`src/rtl/combat_resolver_pkg.sv`:
```
// Shared encodings for the fighter blocks and the combat resolver:
// action one-hot bits, facing bit index, winner codes and round FSM states.
package combat_resolver_pkg;

    localparam int FACING_BIT = 6;

    localparam logic [5:0] ACT_WALKING   = 6'b000001;
    localparam logic [5:0] ACT_CROUCHING = 6'b000010;
    localparam logic [5:0] ACT_SHIELDING = 6'b000100;
    localparam logic [5:0] ACT_JUMPING   = 6'b001000;
    localparam logic [5:0] ACT_PUNCHING  = 6'b010000;
    localparam logic [5:0] ACT_STANDING  = 6'b100000;

    localparam logic [1:0] WIN_NONE = 2'b00;
    localparam logic [1:0] WIN_P0   = 2'b01;
    localparam logic [1:0] WIN_P1   = 2'b10;
    localparam logic [1:0] WIN_DRAW = 2'b11;

    localparam logic [3:0] HEALTH_MAX = 4'd15;

    typedef enum logic {
        FIGHT = 1'b0,
        OVER  = 1'b1
    } round_state_e;

endpackage

```
`src/rtl/combat_resolver_hit_check.sv`:
```
// Combinational outcome of one attacker's punch against one defender:
// clean hit, block, or (neither asserted) miss.
module hit_check
    import combat_resolver_pkg::*;
#(
    parameter int             XW    = 10,
    parameter logic [XW-1:0]  REACH = 10'd48
) (
    input  logic [XW-1:0] att_x,
    input  logic          att_facing_left,
    input  logic          att_req,
    input  logic [XW-1:0] def_x,
    input  logic [5:0]    def_action,
    input  logic [3:0]    def_shield,
    input  logic          def_invuln,
    output logic          is_hit,
    output logic          is_block
);

    logic in_reach;
    logic dodging;
    logic shielding;
    logic connects;

    always_comb begin
        in_reach = 1'b0;
        // Ordering test first keeps the unsigned difference from wrapping.
        if (att_facing_left) begin
            if (att_x >= def_x) in_reach = ((att_x - def_x) <= REACH);
        end else begin
            if (def_x >= att_x) in_reach = ((def_x - att_x) <= REACH);
        end

        dodging   = |(def_action & (ACT_JUMPING | ACT_CROUCHING));
        shielding = |(def_action & ACT_SHIELDING);
        connects  = att_req && in_reach && !dodging && !def_invuln;

        is_block  = connects && shielding && (def_shield != 4'd0);
        is_hit    = connects && !is_block;
    end

endmodule

```
`src/rtl/combat_resolver.sv`:
```
// Resolves both players' punches each cycle, owns both health registers and
// the invulnerability timers, and runs the FIGHT/OVER round state machine.
module combat_resolver
    import combat_resolver_pkg::*;
#(
    parameter int             XW            = 10,
    parameter logic [XW-1:0]  REACH         = 10'd48,
    parameter logic [3:0]     DAMAGE        = 4'd2,
    parameter logic [3:0]     CHIP_DAMAGE   = 4'd0,
    parameter logic [23:0]    INVULN_CYCLES = 24'd12_500_000
) (
    input  logic          clk,
    input  logic          reset,
    input  logic          new_round,
    input  logic          attack_req0,
    input  logic          attack_req1,
    input  logic [6:0]    action0,
    input  logic [6:0]    action1,
    input  logic [3:0]    shield0,
    input  logic [3:0]    shield1,
    input  logic [XW-1:0] x0,
    input  logic [XW-1:0] x1,
    output logic [3:0]    health0,
    output logic [3:0]    health1,
    output logic          hit0,
    output logic          hit1,
    output logic          block0,
    output logic          block1,
    output logic          game_over,
    output logic [1:0]    winner
);

    function automatic logic [3:0] sat_sub(input logic [3:0] a, input logic [3:0] b);
        return (a > b) ? (a - b) : 4'd0;
    endfunction

    round_state_e state_q, state_d;
    logic [3:0]   health0_q, health0_d, health1_q, health1_d;
    logic [23:0]  cnt0_q, cnt0_d, cnt1_q, cnt1_d;
    logic         hit0_q, hit0_d, hit1_q, hit1_d;
    logic         block0_q, block0_d, block1_q, block1_d;
    logic [1:0]   winner_q, winner_d;

    logic fighting;
    logic hit_on0, block_on0, hit_on1, block_on1;

    // A restart pulse suppresses any attack in the same cycle.
    assign fighting = (state_q == FIGHT) && !new_round;

    // Player 0 attacking player 1.
    hit_check #(.XW(XW), .REACH(REACH)) u_check_0to1 (
        .att_x           (x0),
        .att_facing_left (action0[FACING_BIT]),
        .att_req         (attack_req0 && fighting),
        .def_x           (x1),
        .def_action      (action1[5:0]),
        .def_shield      (shield1),
        .def_invuln      (cnt1_q != 24'd0),
        .is_hit          (hit_on1),
        .is_block        (block_on1)
    );

    // Player 1 attacking player 0.
    hit_check #(.XW(XW), .REACH(REACH)) u_check_1to0 (
        .att_x           (x1),
        .att_facing_left (action1[FACING_BIT]),
        .att_req         (attack_req1 && fighting),
        .def_x           (x0),
        .def_action      (action0[5:0]),
        .def_shield      (shield0),
        .def_invuln      (cnt0_q != 24'd0),
        .is_hit          (hit_on0),
        .is_block        (block_on0)
    );

    always_comb begin
        state_d   = state_q;
        health0_d = health0_q;
        health1_d = health1_q;
        cnt0_d    = (cnt0_q != 24'd0) ? cnt0_q - 24'd1 : cnt0_q;
        cnt1_d    = (cnt1_q != 24'd0) ? cnt1_q - 24'd1 : cnt1_q;
        hit0_d    = 1'b0;
        hit1_d    = 1'b0;
        block0_d  = 1'b0;
        block1_d  = 1'b0;
        winner_d  = winner_q;

        if (new_round) begin
            state_d   = FIGHT;
            health0_d = HEALTH_MAX;
            health1_d = HEALTH_MAX;
            cnt0_d    = 24'd0;
            cnt1_d    = 24'd0;
            winner_d  = WIN_NONE;
        end else if (state_q == FIGHT) begin
            if (hit_on0) begin
                health0_d = sat_sub(health0_q, DAMAGE);
                cnt0_d    = INVULN_CYCLES;
                hit0_d    = 1'b1;
            end else if (block_on0) begin
                health0_d = sat_sub(health0_q, CHIP_DAMAGE);
                block0_d  = 1'b1;
            end

            if (hit_on1) begin
                health1_d = sat_sub(health1_q, DAMAGE);
                cnt1_d    = INVULN_CYCLES;
                hit1_d    = 1'b1;
            end else if (block_on1) begin
                health1_d = sat_sub(health1_q, CHIP_DAMAGE);
                block1_d  = 1'b1;
            end

            if (health0_d == 4'd0 || health1_d == 4'd0) begin
                state_d = OVER;
                if (health0_d == 4'd0 && health1_d == 4'd0) winner_d = WIN_DRAW;
                else if (health1_d == 4'd0)                 winner_d = WIN_P0;
                else                                        winner_d = WIN_P1;
            end
        end
    end

    always_ff @(posedge clk) begin
        if (reset) begin
            state_q   <= FIGHT;
            health0_q <= HEALTH_MAX;
            health1_q <= HEALTH_MAX;
            cnt0_q    <= 24'd0;
            cnt1_q    <= 24'd0;
            hit0_q    <= 1'b0;
            hit1_q    <= 1'b0;
            block0_q  <= 1'b0;
            block1_q  <= 1'b0;
            winner_q  <= WIN_NONE;
        end else begin
            state_q   <= state_d;
            health0_q <= health0_d;
            health1_q <= health1_d;
            cnt0_q    <= cnt0_d;
            cnt1_q    <= cnt1_d;
            hit0_q    <= hit0_d;
            hit1_q    <= hit1_d;
            block0_q  <= block0_d;
            block1_q  <= block1_d;
            winner_q  <= winner_d;
        end
    end

    assign health0   = health0_q;
    assign health1   = health1_q;
    assign hit0      = hit0_q;
    assign hit1      = hit1_q;
    assign block0    = block0_q;
    assign block1    = block1_q;
    assign game_over = (state_q == OVER);
    assign winner    = winner_q;

endmodule

```
`config.mk`:
```
export PLATFORM = ihp-sg13g2
export DESIGN_NAME = combat_resolver
export DESIGN_NICKNAME = d
export VERILOG_FILES = /design/src/rtl/combat_resolver_pkg.sv /design/src/rtl/combat_resolver_hit_check.sv /design/src/rtl/combat_resolver.sv
export SDC_FILE = /design/constraint.sdc
export NUM_CORES = 1
export LEC_CHECK = 0
export ABC_CLOCK_PERIOD_IN_PS = 4300
export BUFFER_PORTS_ARGS = -buffer_cell sg13g2_buf_4
export CAP_MARGIN = 10
export CORE_MARGIN = 17
export CORE_UTILIZATION = 63
export DETAILED_ROUTE_END_ITERATION = 16
export GPL_ROUTABILITY_DRIVEN = 0
export PLACE_DENSITY = 0.94
export SLEW_MARGIN = 10
export SYNTH_ARGS = -nofsm -noshare
export SYNTH_HDL_FRONTEND = slang
export SYNTH_SLANG_ARGS = --single-unit
```
`constraint.sdc`:
```
create_clock -name clk -period 4.3 [get_ports clk]
set_input_delay 0.86 -clock clk [delete_from_list [all_inputs] [get_ports clk]]
set_output_delay 0.86 -clock clk [all_outputs]
set_load 0.02 [all_outputs]
```
==> results.json, run 1 <==
{
  "drt_wl_total_um": 13600,
  "setup_viol": 0,
  "area_growth_pct": 19.8,
  "taps": 0,
  "endpoint_kind": "register",
  "gr-total-overflow": 0,
  "min_path_type": "reg -> reg",
  "layout.nets": 656,
  "syn_inst": 492,
  "hold_viol": 0,
  "relSlewSlack": 0.840,
  "ys_seq_area_frac": 0.423,
  "syn_area_sq_um": 7300,
  "final_core_util": 0.801,
  "start_kind": "input pin",
  "drive_gt1_frac": 0.130,
  "die_w_um": 142,
  "cts.path.max_buffers": 2,
  "grt_pass1_vias": 3762,
  "synth_warnings": 1,
  "violations": "max-fanout violations",
  "cp_max_fo": 7,
  "drtPass1Iterations": 5,
  "synth_cell_types": 34,
  "r2r_slack_ns": 1.80,
  "clk_pin_slew_ns": 0.03,
  "synth_most_common_cell": "dfrbpq_1",
  "drtAntennaViolNets": 0,
  "synth_commonest_cells": "dfrbpq_1, o21ai_1, nor2_1",
  "pre_cts_ws_ns": 1.10,
  "post-route-period-util": 0.679,
  "finalPower_w": 0.00230,
  "avgViaCountPerCell": 6.23,
  "required_ns": 4.49,
  "totalNegativeSetupSlack_ns": 0,
  "r2r-end": "cnt0_q[19]",
  "maxSlewViolCount": 0,
  "hold_buffers": 0,
  "synth.ff_latch_count": 63,
  "clock_skew_ns": 0.00469,
  "rsz0062_at_grt": "no",
  "cts_tree": "done",
  "cts_root_buf": "buf_4",
  "holdWs_ns": 0.304,
  "cp.arrival_ns": 3.11,
  "hold_depth": 2,
  "maxCapViolations": 0,
  "core_area_sq_um": 10900,
  "io_pins": 62,
  "start_util": 0.668,
  "power_density_nw_per_um2": 262,
  "min_period_ns": 2.92,
  "post-route-drc-count": 0,
  "path_class": "in -> reg",
  "dominantRegCellSynth": "dfrbpq_1",
  "die_h_um": 142,
  "r2r-start": "cnt0_q[2]",
  "synth.area.top_cells": "dfrbpq_1, o21ai_1, xnor2_1",
  "diodes": 0,
  "clock-sinks": 63,
  "grt_max_degree": 17,
  "cts_resized": 0,
  "worstRegToRegCells": 9,
  "cts_made_buffers": 17,
  "rows": 27,
  "vias": 3787,
  "worstHoldEndpoint": "cnt1_q[3]",
  "min_from": "cnt1_q[3]",
  "fill_cells": 429,
  "layout_setup_ws_ns": 1.38,
  "cts_max_level": 4,
  "portBuffers": 55,
  "peakVddDrop_mv": 3.93,
  "drtIter0Drc": 385,
  "fmax_mhz": 342,
  "worst_pin_slew_ns": 0.401,
  "clock_latency_ns": 0.33,
  "grt_pass1_wl_um": 22700,
  "drv_fanout": 1,
  "status": "finished, violations left",
  "die-area_sq_um": 20100,
  "grtUsageTotal": 0.0968,
  "yosys.area.top_type": "dfrbpq_1",
  "synth_top_area_share": 0.423,
  "p_leak_nw": 198,
  "wl_per_cell_um": 22.3,
  "grt_antenna_before_repair": 0,
  "cts_setup_buffers": 0,
  "dp_hpwl_um": 10500,
  "syn_area_per_cell_sq_um": 14.8
}
==> routing by layer <==
metal	track usage	wire length, um	vias to the layer above
Metal1	-	-	1927
Metal4	0.00602	836	0
Metal5	0	0	-
Metal3	0.134	5410	190
Metal2	0.263	7320	1670
==> layout make-up <==
class / instances / area [sq um] / area share
multi-input combinational: 370 / 3770 / 0.431
sequential: 63 / 3090 / 0.353
timing repair buffer: 69 / 900 / 0.103
tie: 63 / 457 / 0.0523
clock buffer: 17 / 392 / 0.0448
inverter: 25 / 142 / 0.0162
clock inverter: 1 / 5.44 / 0.000622
==> cell usage in the layout, fill, tap and decap left out, types with 5 or more instances in the layout <==
cell	instances
buf_4	56
buf_8	16
dfrbpq_1	63
inv_1	25
nor2b_1	25
xor2_1	11
nor2_1	43
nor4_1	20
xnor2_1	27
nand3b_1	6
or2_1	11
a22oi_1	5
tiehi	63
nand3_1	9
nand2_1	31
and2_1	5
nand4_1	12
o21ai_1	54
or3_1	7
nor3_1	27
a221oi_1	8
a21oi_1	21
buf_1	14
nand2b_1	20
or4_1	8
==> critical path: stages <==
cell and delay, ns:
buf_4 0.08, xnor2_1 0.28, nand3_1 0.20, a221oi_1 0.30
nor3_1 0.12, nand3b_1 0.15, nor4_1 0.15, a22oi_1 0.23
or4_1 0.26, nand2b_1 0.23, buf_1 0.19, o21ai_1 0.06
==> through the flow <==
stage               instance area [sq um]  cells
global route                         8750    608
detailed placement                   8350    590
floorplan                            7750    554
global placement                     8350    590
CTS                                  8750    608
finish                               8750    608
==> cell families (layout without fill, tap and decap cells) <==
group / after synthesis / count (layout) / synth area share
AND/OR/NAND/NOR: 236 / 236 / 0.307
AO/OA/AOI/OAI: 92 / 92 / 0.123
flip-flops: 63 / 63 / 0.423
buffers and inverters: 58 / 112 / 0.0606
XOR/XNOR: 38 / 38 / 0.0755
multiplexers: 4 / 4 / 0.00994
other: 1 / 63 / 0.000994
==> state kept, by name, indices dropped and copies added (netlist names) <==
register / cells
block0: 1
block1: 1
cnt0_q: 24
cnt1_q: 24
game_over: 1
health0: 4
health1: 4
hit0: 1
hit1: 1
winner: 2
==> worst max path at each step <==
| stage | start | to | cells past startpoint |
|---|---|---|---|
| floorplan | x1[4] | cnt0_q[12] | 14 |
| global placement | x0[5] | cnt0_q[15] | 12 |
| detailed placement | x1[5] | cnt0_q[12] | 13 |
| CTS | x1[5] | cnt0_q[12] | 13 |
| global route | x0[5] | cnt0_q[12] | 12 |
| finish | x0[5] | cnt0_q[12] | 12 |
==> report_power, final <==
group	internal [W]	total (W)	switching [W]
logic	0.000359	0.000808	0.000449
registers	0.000979	0.00105	0.0000726
clock network	0.000280	0.000438	0.000157
total	0.00162	0.00230	0.000679
No activity file was read; power rests on OpenSTA's default activity.
==> run 2, diff against run 1 <==
- ABC_CLOCK_PERIOD_IN_PS: 4300 -> 2650
- CORE_UTILIZATION: 63 -> 53
- PLACE_DENSITY: 0.94 -> 0.85
- clock period: 4.3 -> 2.65 ns (I/O delays scaled with it)
==> results.json, run 2 (same netlist as run 1, synthesis figures left out) <==
{
  "post-route-period-util": 0.943,
  "die-area_sq_um": 22900,
  "io_pins": 62,
  "finalPower_w": 0.00368,
  "setup_viol": 0,
  "fill_cells": 651,
  "drtIter0Drc": 223,
  "layout.nets": 662,
  "maxCapViolations": 0,
  "grt_pass1_vias": 3589,
  "drt_wl_total_um": 13000,
  "clk_pin_slew_ns": 0.03,
  "cts_made_buffers": 17,
  "worst_pin_slew_ns": 0.410,
  "area_growth_pct": 20.5,
  "place_area_sq_um": 8400,
  "grt_antenna_before_repair": 0,
  "totalNegativeSetupSlack_ns": 0,
  "grt_pass1_wl_um": 21400,
  "vias": 3632,
  "diodes": 0,
  "violations": "max-fanout violations",
  "cp_max_fo": 6,
  "relSlewSlack": 0.837,
  "grt_max_degree": 17,
  "cts_max_level": 4,
  "p_leak_nw": 328,
  "rows": 30,
  "p_switching_w": 0.00105,
  "drtAntennaViolNets": 0,
  "drive_gt1_frac": 0.132,
  "clock-sinks": 63,
  "cts_root_buf": "buf_4",
  "hold_buffers": 0,
  "cts_setup_buffers": 0,
  "min_path_type": "reg -> reg",
  "taps": 0,
  "cp.arrival_ns": 2.69,
  "required_ns": 2.84,
  "clock_latency_ns": 0.33,
  "largestRegisters": "cnt0_q x24, cnt1_q x24",
  "post-route-drc-count": 0,
  "layout_common_cells": "dfrbpq_1, tiehi, buf_4",
  "cts_resized": 0,
  "hold_viol": 0,
  "internal_power_w": 0.00263,
  "drv_fanout": 1,
  "dpl.cell_count": 596,
  "cts_tree": "done",
  "wl_per_cell_um": 21.1,
  "pwr-share-seq": 0.461,
  "dp_hpwl_um": 10400,
  "final_area_sq_um": 8800,
  "min_period_ns": 2.50,
  "rsz0062_at_grt": "no",
  "gr-total-overflow": 0,
  "drtPass1Iterations": 4,
  "endpoint_kind": "register",
  "cts.path.max_buffers": 2,
  "start_util": 0.552,
  "portBuffers": 55,
  "switching_share": 0.286,
  "die_h_um": 151,
  "core_area_sq_um": 13200,
  "start_kind": "register",
  "instances_no_fill": 614,
  "clock_skew_ns": 0.00479,
  "grtUsageTotal": 0.0784,
  "path_class": "reg -> reg",
  "peakVddDrop_mv": 5.09,
  "p_clk_frac": 0.193,
  "avgViaCountPerCell": 5.92,
  "power_density_nw_per_um2": 418,
  "maxSlewViolCount": 0,
  "fmax_mhz": 400,
  "p_comb_frac": 0.345,
  "status": "finished, violations left",
  "die_w_um": 151
}
run 2: power by group through the flow:
stage               Clock (W)  Sequential, W  Combinational, W
global placement            0        0.00170           0.00118
global route         0.000765        0.00172           0.00141
detailed placement          0        0.00171           0.00125
finish               0.000712        0.00170           0.00127
CTS                  0.000726        0.00170           0.00126
floorplan                   0        0.00168           0.00112
run 2: layer usage:
| layer | global-route usage | up-vias | wire length, um |
|---|---|---|---|
| Metal1 | - | 1943 | - |
| Metal2 | 0.210 | 1599 | 7370 |
| Metal3 | 0.114 | 90 | 5260 |
| Metal4 | 0.00138 | 0 | 360 |
| Metal5 | 0 | - | 0 |
run 2: final cells by class:
cell class	count	area, sq um	area share
multi-input cells	370	3770	0.428
repair buffers	75	953	0.108
flip-flops and latches	63	3090	0.351
inverters	25	142	0.0161
clock buffers	17	392	0.0445
clock inverters	1	5.44	0.000618
tie cells	63	457	0.0519
run 2: worst max-delay path, cell delays in order, from the launching register on:
cell and delay (ns):
dfrbpq_1 0.21, or4_1 0.30, nor4_2 0.19, and4_1 0.27, nand4_1 0.23, nand2b_2 0.22
nor2_2 0.08, nand4_1 0.27, nor4_2 0.30, inv_4 0.08, buf_1 0.13, o21ai_1 0.07
run 2: path summary, 6_finish.rpt:
kind	start	to	slack, ns	cells past startpoint
min reg2reg	cnt1_q[3]	cnt1_q[3]	0.30	2
max reg2reg	cnt1_q[0]	cnt1_q[19]	0.15	11
min	cnt1_q[3]	cnt1_q[3]	0.30	2
max	cnt1_q[0]	cnt1_q[19]	0.15	11
run 2: metrics by stage:
step	hold WS (ns)	util	setup slack (ns)
2_1_floorplan	0.257	-	0.357
3_3_place_gp	0.273	0.635	0.162
3_5_place_dp	0.293	0.635	0.0761
4_1_cts	0.303	0.665	0.160
5_1_grt	0.320	0.665	0.00473
6_report	0.303	0.665	0.152
==> run 3, diff against run 2 <==
--- a/config.mk
+++ b/config.mk
@@ -6,12 +6,13 @@
 export NUM_CORES = 1
 export LEC_CHECK = 0
+export ABC_AREA = 1
 export ABC_CLOCK_PERIOD_IN_PS = 2650
 export BUFFER_PORTS_ARGS = -buffer_cell sg13g2_buf_4
 export CAP_MARGIN = 10
 export CORE_MARGIN = 17
-export CORE_UTILIZATION = 53
+export CORE_UTILIZATION = 52
 export DETAILED_ROUTE_END_ITERATION = 16
 export GPL_ROUTABILITY_DRIVEN = 0
-export PLACE_DENSITY = 0.85
+export PLACE_DENSITY = 0.84
 export SLEW_MARGIN = 10
 export SYNTH_ARGS = -nofsm -noshare
==> constraint.sdc (replaced) <==
create_clock -name clk -period 2.65 [get_ports clk]
set_input_delay 0.53 -clock clk [delete_from_list [all_inputs] [get_ports clk]]
set_output_delay 0.53 -clock clk [all_outputs]
set_load 0.1 [all_outputs]
==> results.json, run 3 <==
{
  "status": "finished, violations left",
  "violations": "max-fanout violations",
  "layout_commonest_cell": "nand2_1",
  "synth-xor-area-share": 0.0535,
  "synth.ff_latch_count": 63,
  "fill_cells": 633,
  "hold_depth": 2,
  "yosys.area.top_type": "dfrbpq_1",
  "power_density_nw_per_um2": 426,
  "final_core_util": 0.679,
  "r2r-end": "winner[1]",
  "synth.area.top_cells": "dfrbpq_1, nand2_1, nor2_1",
  "gr-total-overflow": 0,
  "peakVddDrop_mv": 9.13,
  "syn_area_sq_um": 6790,
  "clock_skew_ns": 0.00790,
  "critPathSlowestCell": "dfrbpq_1",
  "worst-path-buf-inv": 0,
  "clk_pin_slew_ns": 0.03,
  "synth_top_area_share": 0.455,
  "drtPass1Iterations": 4,
  "instances_no_fill": 638,
  "synth_cell_types": 28,
  "cts.path.max_buffers": 2,
  "grtUsageTotal": 0.0777,
  "place_area_sq_um": 8030,
  "diodes": 0,
  "layout_common_cells": "nand2_1, inv_1, dfrbpq_1, tiehi",
  "ys_seq_area_frac": 0.455,
  "cts_max_level": 4,
  "setup_viol": 0,
  "die_w_um": 148,
  "layout.nets": 686,
  "vias": 3354,
  "drtAntennaViolNets": 0,
  "rows": 29,
  "synth_commonest_cells": "nand2_1, dfrbpq_1, inv_1",
  "grt_pass1_wl_um": 19600,
  "cts_tree": "done",
  "worst_pin_slew_ns": 0.457,
  "dpl.cell_count": 615,
  "syn_inst": 500,
  "synth-simple-area-share": 0.328,
  "drive_gt1_frac": 0.176,
  "max_stage_delay_ns": 0.21,
  "post-route-period-util": 0.891,
  "path_class": "reg -> reg",
  "muxShareOfSynthArea": 0,
  "crit_top_cell": "nand2_2",
  "p_leak_nw": 297,
  "maxCapViolations": 0,
  "cp.arrival_ns": 2.57,
  "worstRegToRegCells": 23,
  "die_h_um": 148,
  "min_period_ns": 2.36,
  "hold_buffers": 0,
  "grt_max_degree": 17,
  "totalNegativeSetupSlack_ns": 0,
  "syn_area_per_cell_sq_um": 13.6,
  "hold_viol": 0,
  "portBuffers": 55,
  "r2r-start": "cnt0_q[0]",
  "dp_hpwl_um": 9390,
  "start_kind": "register",
  "crit_chain": "nor2_2 > nand2b_2 > nor2_2 > nand2_2 > nor2_2 > nand2_2 > nor2_2 > nand2_2 > nor2_2 > nand2_2 > nor3_2 > nand2_2 > nor3_2 > nand3_1 > nor2b_2 > nand2_2 > nand2_2 > nor2b_2 > nand2_2 > nand2_2 > nand2_2 > nand2_2 > nand2_2",
  "avgViaCountPerCell": 5.26,
  "drt_wl_total_um": 11800,
  "grt_antenna_before_repair": 0,
  "area_growth_pct": 24.8,
  "fmax_mhz": 424,
  "rsz0062_at_grt": "no",
  "wl_per_cell_um": 18.5,
  "synth_compound_area_frac": 0.101,
  "post-route-drc-count": 0,
  "cts_made_buffers": 17,
  "drtIter0Drc": 169,
  "synth_warnings": 1,
  "relSlewSlack": 0.818,
  "die-area_sq_um": 22000,
  "maxSlewViolCount": 0,
  "endpoint_kind": "register",
  "critical_path.top_delay_family": "simple AND/OR/NAND/NOR gates",
  "taps": 0,
  "io_pins": 62,
  "drv_fanout": 1,
  "synth_comb_area_leader": "simple AND/OR/NAND/NOR gates",
  "worstHoldEndpoint": "cnt1_q[3]",
  "required_ns": 2.86,
  "synth_most_common_cell": "nand2_1",
  "grt_pass1_vias": 3402,
  "min_from": "cnt1_q[3]",
  "start_util": 0.544,
  "finalPower_w": 0.00361,
  "cp_max_fo": 5,
  "dominantRegCellSynth": "dfrbpq_1",
  "core_area_sq_um": 12500,
  "clock_latency_ns": 0.33,
  "final_area_sq_um": 8470,
  "r2r_slack_ns": 0.29,
  "clock-sinks": 63,
  "largestRegisters": "cnt0_q x24, cnt1_q x24",
  "min_path_type": "reg -> reg",
  "cts_root_buf": "buf_4"
}
run 3: cell count changes in the layout (fill, tap and decap cells not counted), moves of 10 or more:
| cell | change |
|---|---|
| or2_1 | -11 |
| nor3_1 | -21 |
| a21oi_1 | +12 |
| nor2b_1 | -14 |
| nand2_1 | +77 |
| nand2_2 | +16 |
| nand4_1 | -10 |
| nor4_1 | -17 |
| nand3_1 | +10 |
| nor2_1 | +15 |
| o21ai_1 | -18 |
| inv_1 | +38 |
run 3: power by group:
group	internal, W	switching [W]
Clock	0.000455	0.000255
Combinational	0.000490	0.000725
Sequential	0.00159	0.0000972
Total	0.00253	0.00108
run 3: area by class of cell:
cell class                      count  area, sq um  area share
Inverter                           63          345      0.0407
Tie cell                           63          457      0.0540
Multi-Input combinational cell    363         3270       0.386
Clock buffer                       17          392      0.0463
Timing Repair Buffer               68          911       0.108
Sequential cell                    63         3090       0.364
Clock inverter                      1         5.44    0.000643
run 3: cell families (layout without fill, tap and decap cells):
group,after synthesis,count (layout)
buffers and inverters,73,149
DFF,63,63
xor gates and xnor gates,25,25
AOI/OAI and AO/OA,74,74
other,1,63
and+or+nand+nor,264,264
run 3: worst reg2reg max path, stage by stage, from the launching register on:
cell and delay [ns]:
dfrbpq_1 0.21, nor2_2 0.06, nand2b_2 0.07, nor2_2 0.08, nand2_2 0.09, nor2_2 0.07
nand2_2 0.07, nor2_2 0.08, nand2_2 0.07, nor2_2 0.09, nand2_2 0.09, nor3_2 0.16
nand2_2 0.12, nor3_2 0.12, nand3_1 0.16, nor2b_2 0.16, nand2_2 0.08, nand2_2 0.04
nor2b_2 0.13, nand2_2 0.06, nand2_2 0.04, nand2_2 0.07, nand2_2 0.05, nand2_2 0.05
run 3: what timing repair did:
action	CTS	global route
endpoints found under the setup margin	0	2
setup buffers	0	5
hold endpoints to repair	0	0
resized for setup	0	0
run 3: worst max-delay path by stage:
stage | from | to | slack, ns | cells past startpoint
2_1_floorplan | x0[5] | winner[0] | 0.44 | 24
3_3_place_gp | x0[5] | winner[1] | 0.18 | 25
3_5_place_dp | x1[7] | winner[1] | 0.05 | 24
4_1_cts | cnt0_q[0] | winner[1] | 0.24 | 23
5_1_grt | cnt0_q[0] | winner[1] | 0.04 | 23
6_report | cnt0_q[0] | winner[1] | 0.29 | 23
run 3: per-stage QoR:
stage	setup slack, ns	hold slack (ns)
global placement	0.179	0.290
detailed placement	0.0477	0.294
global route	0.0428	0.320
finish	0.290	0.299
floorplan	0.437	0.280
CTS	0.242	0.304
run 3: routing by layer:
metal   track usage  routed length [um]  up-vias
Metal1            -                   -     1838
Metal2        0.215                6940     1426
Metal3        0.108                4440       90
Metal4     0.000837                 416        0
Metal5            0                   0        -
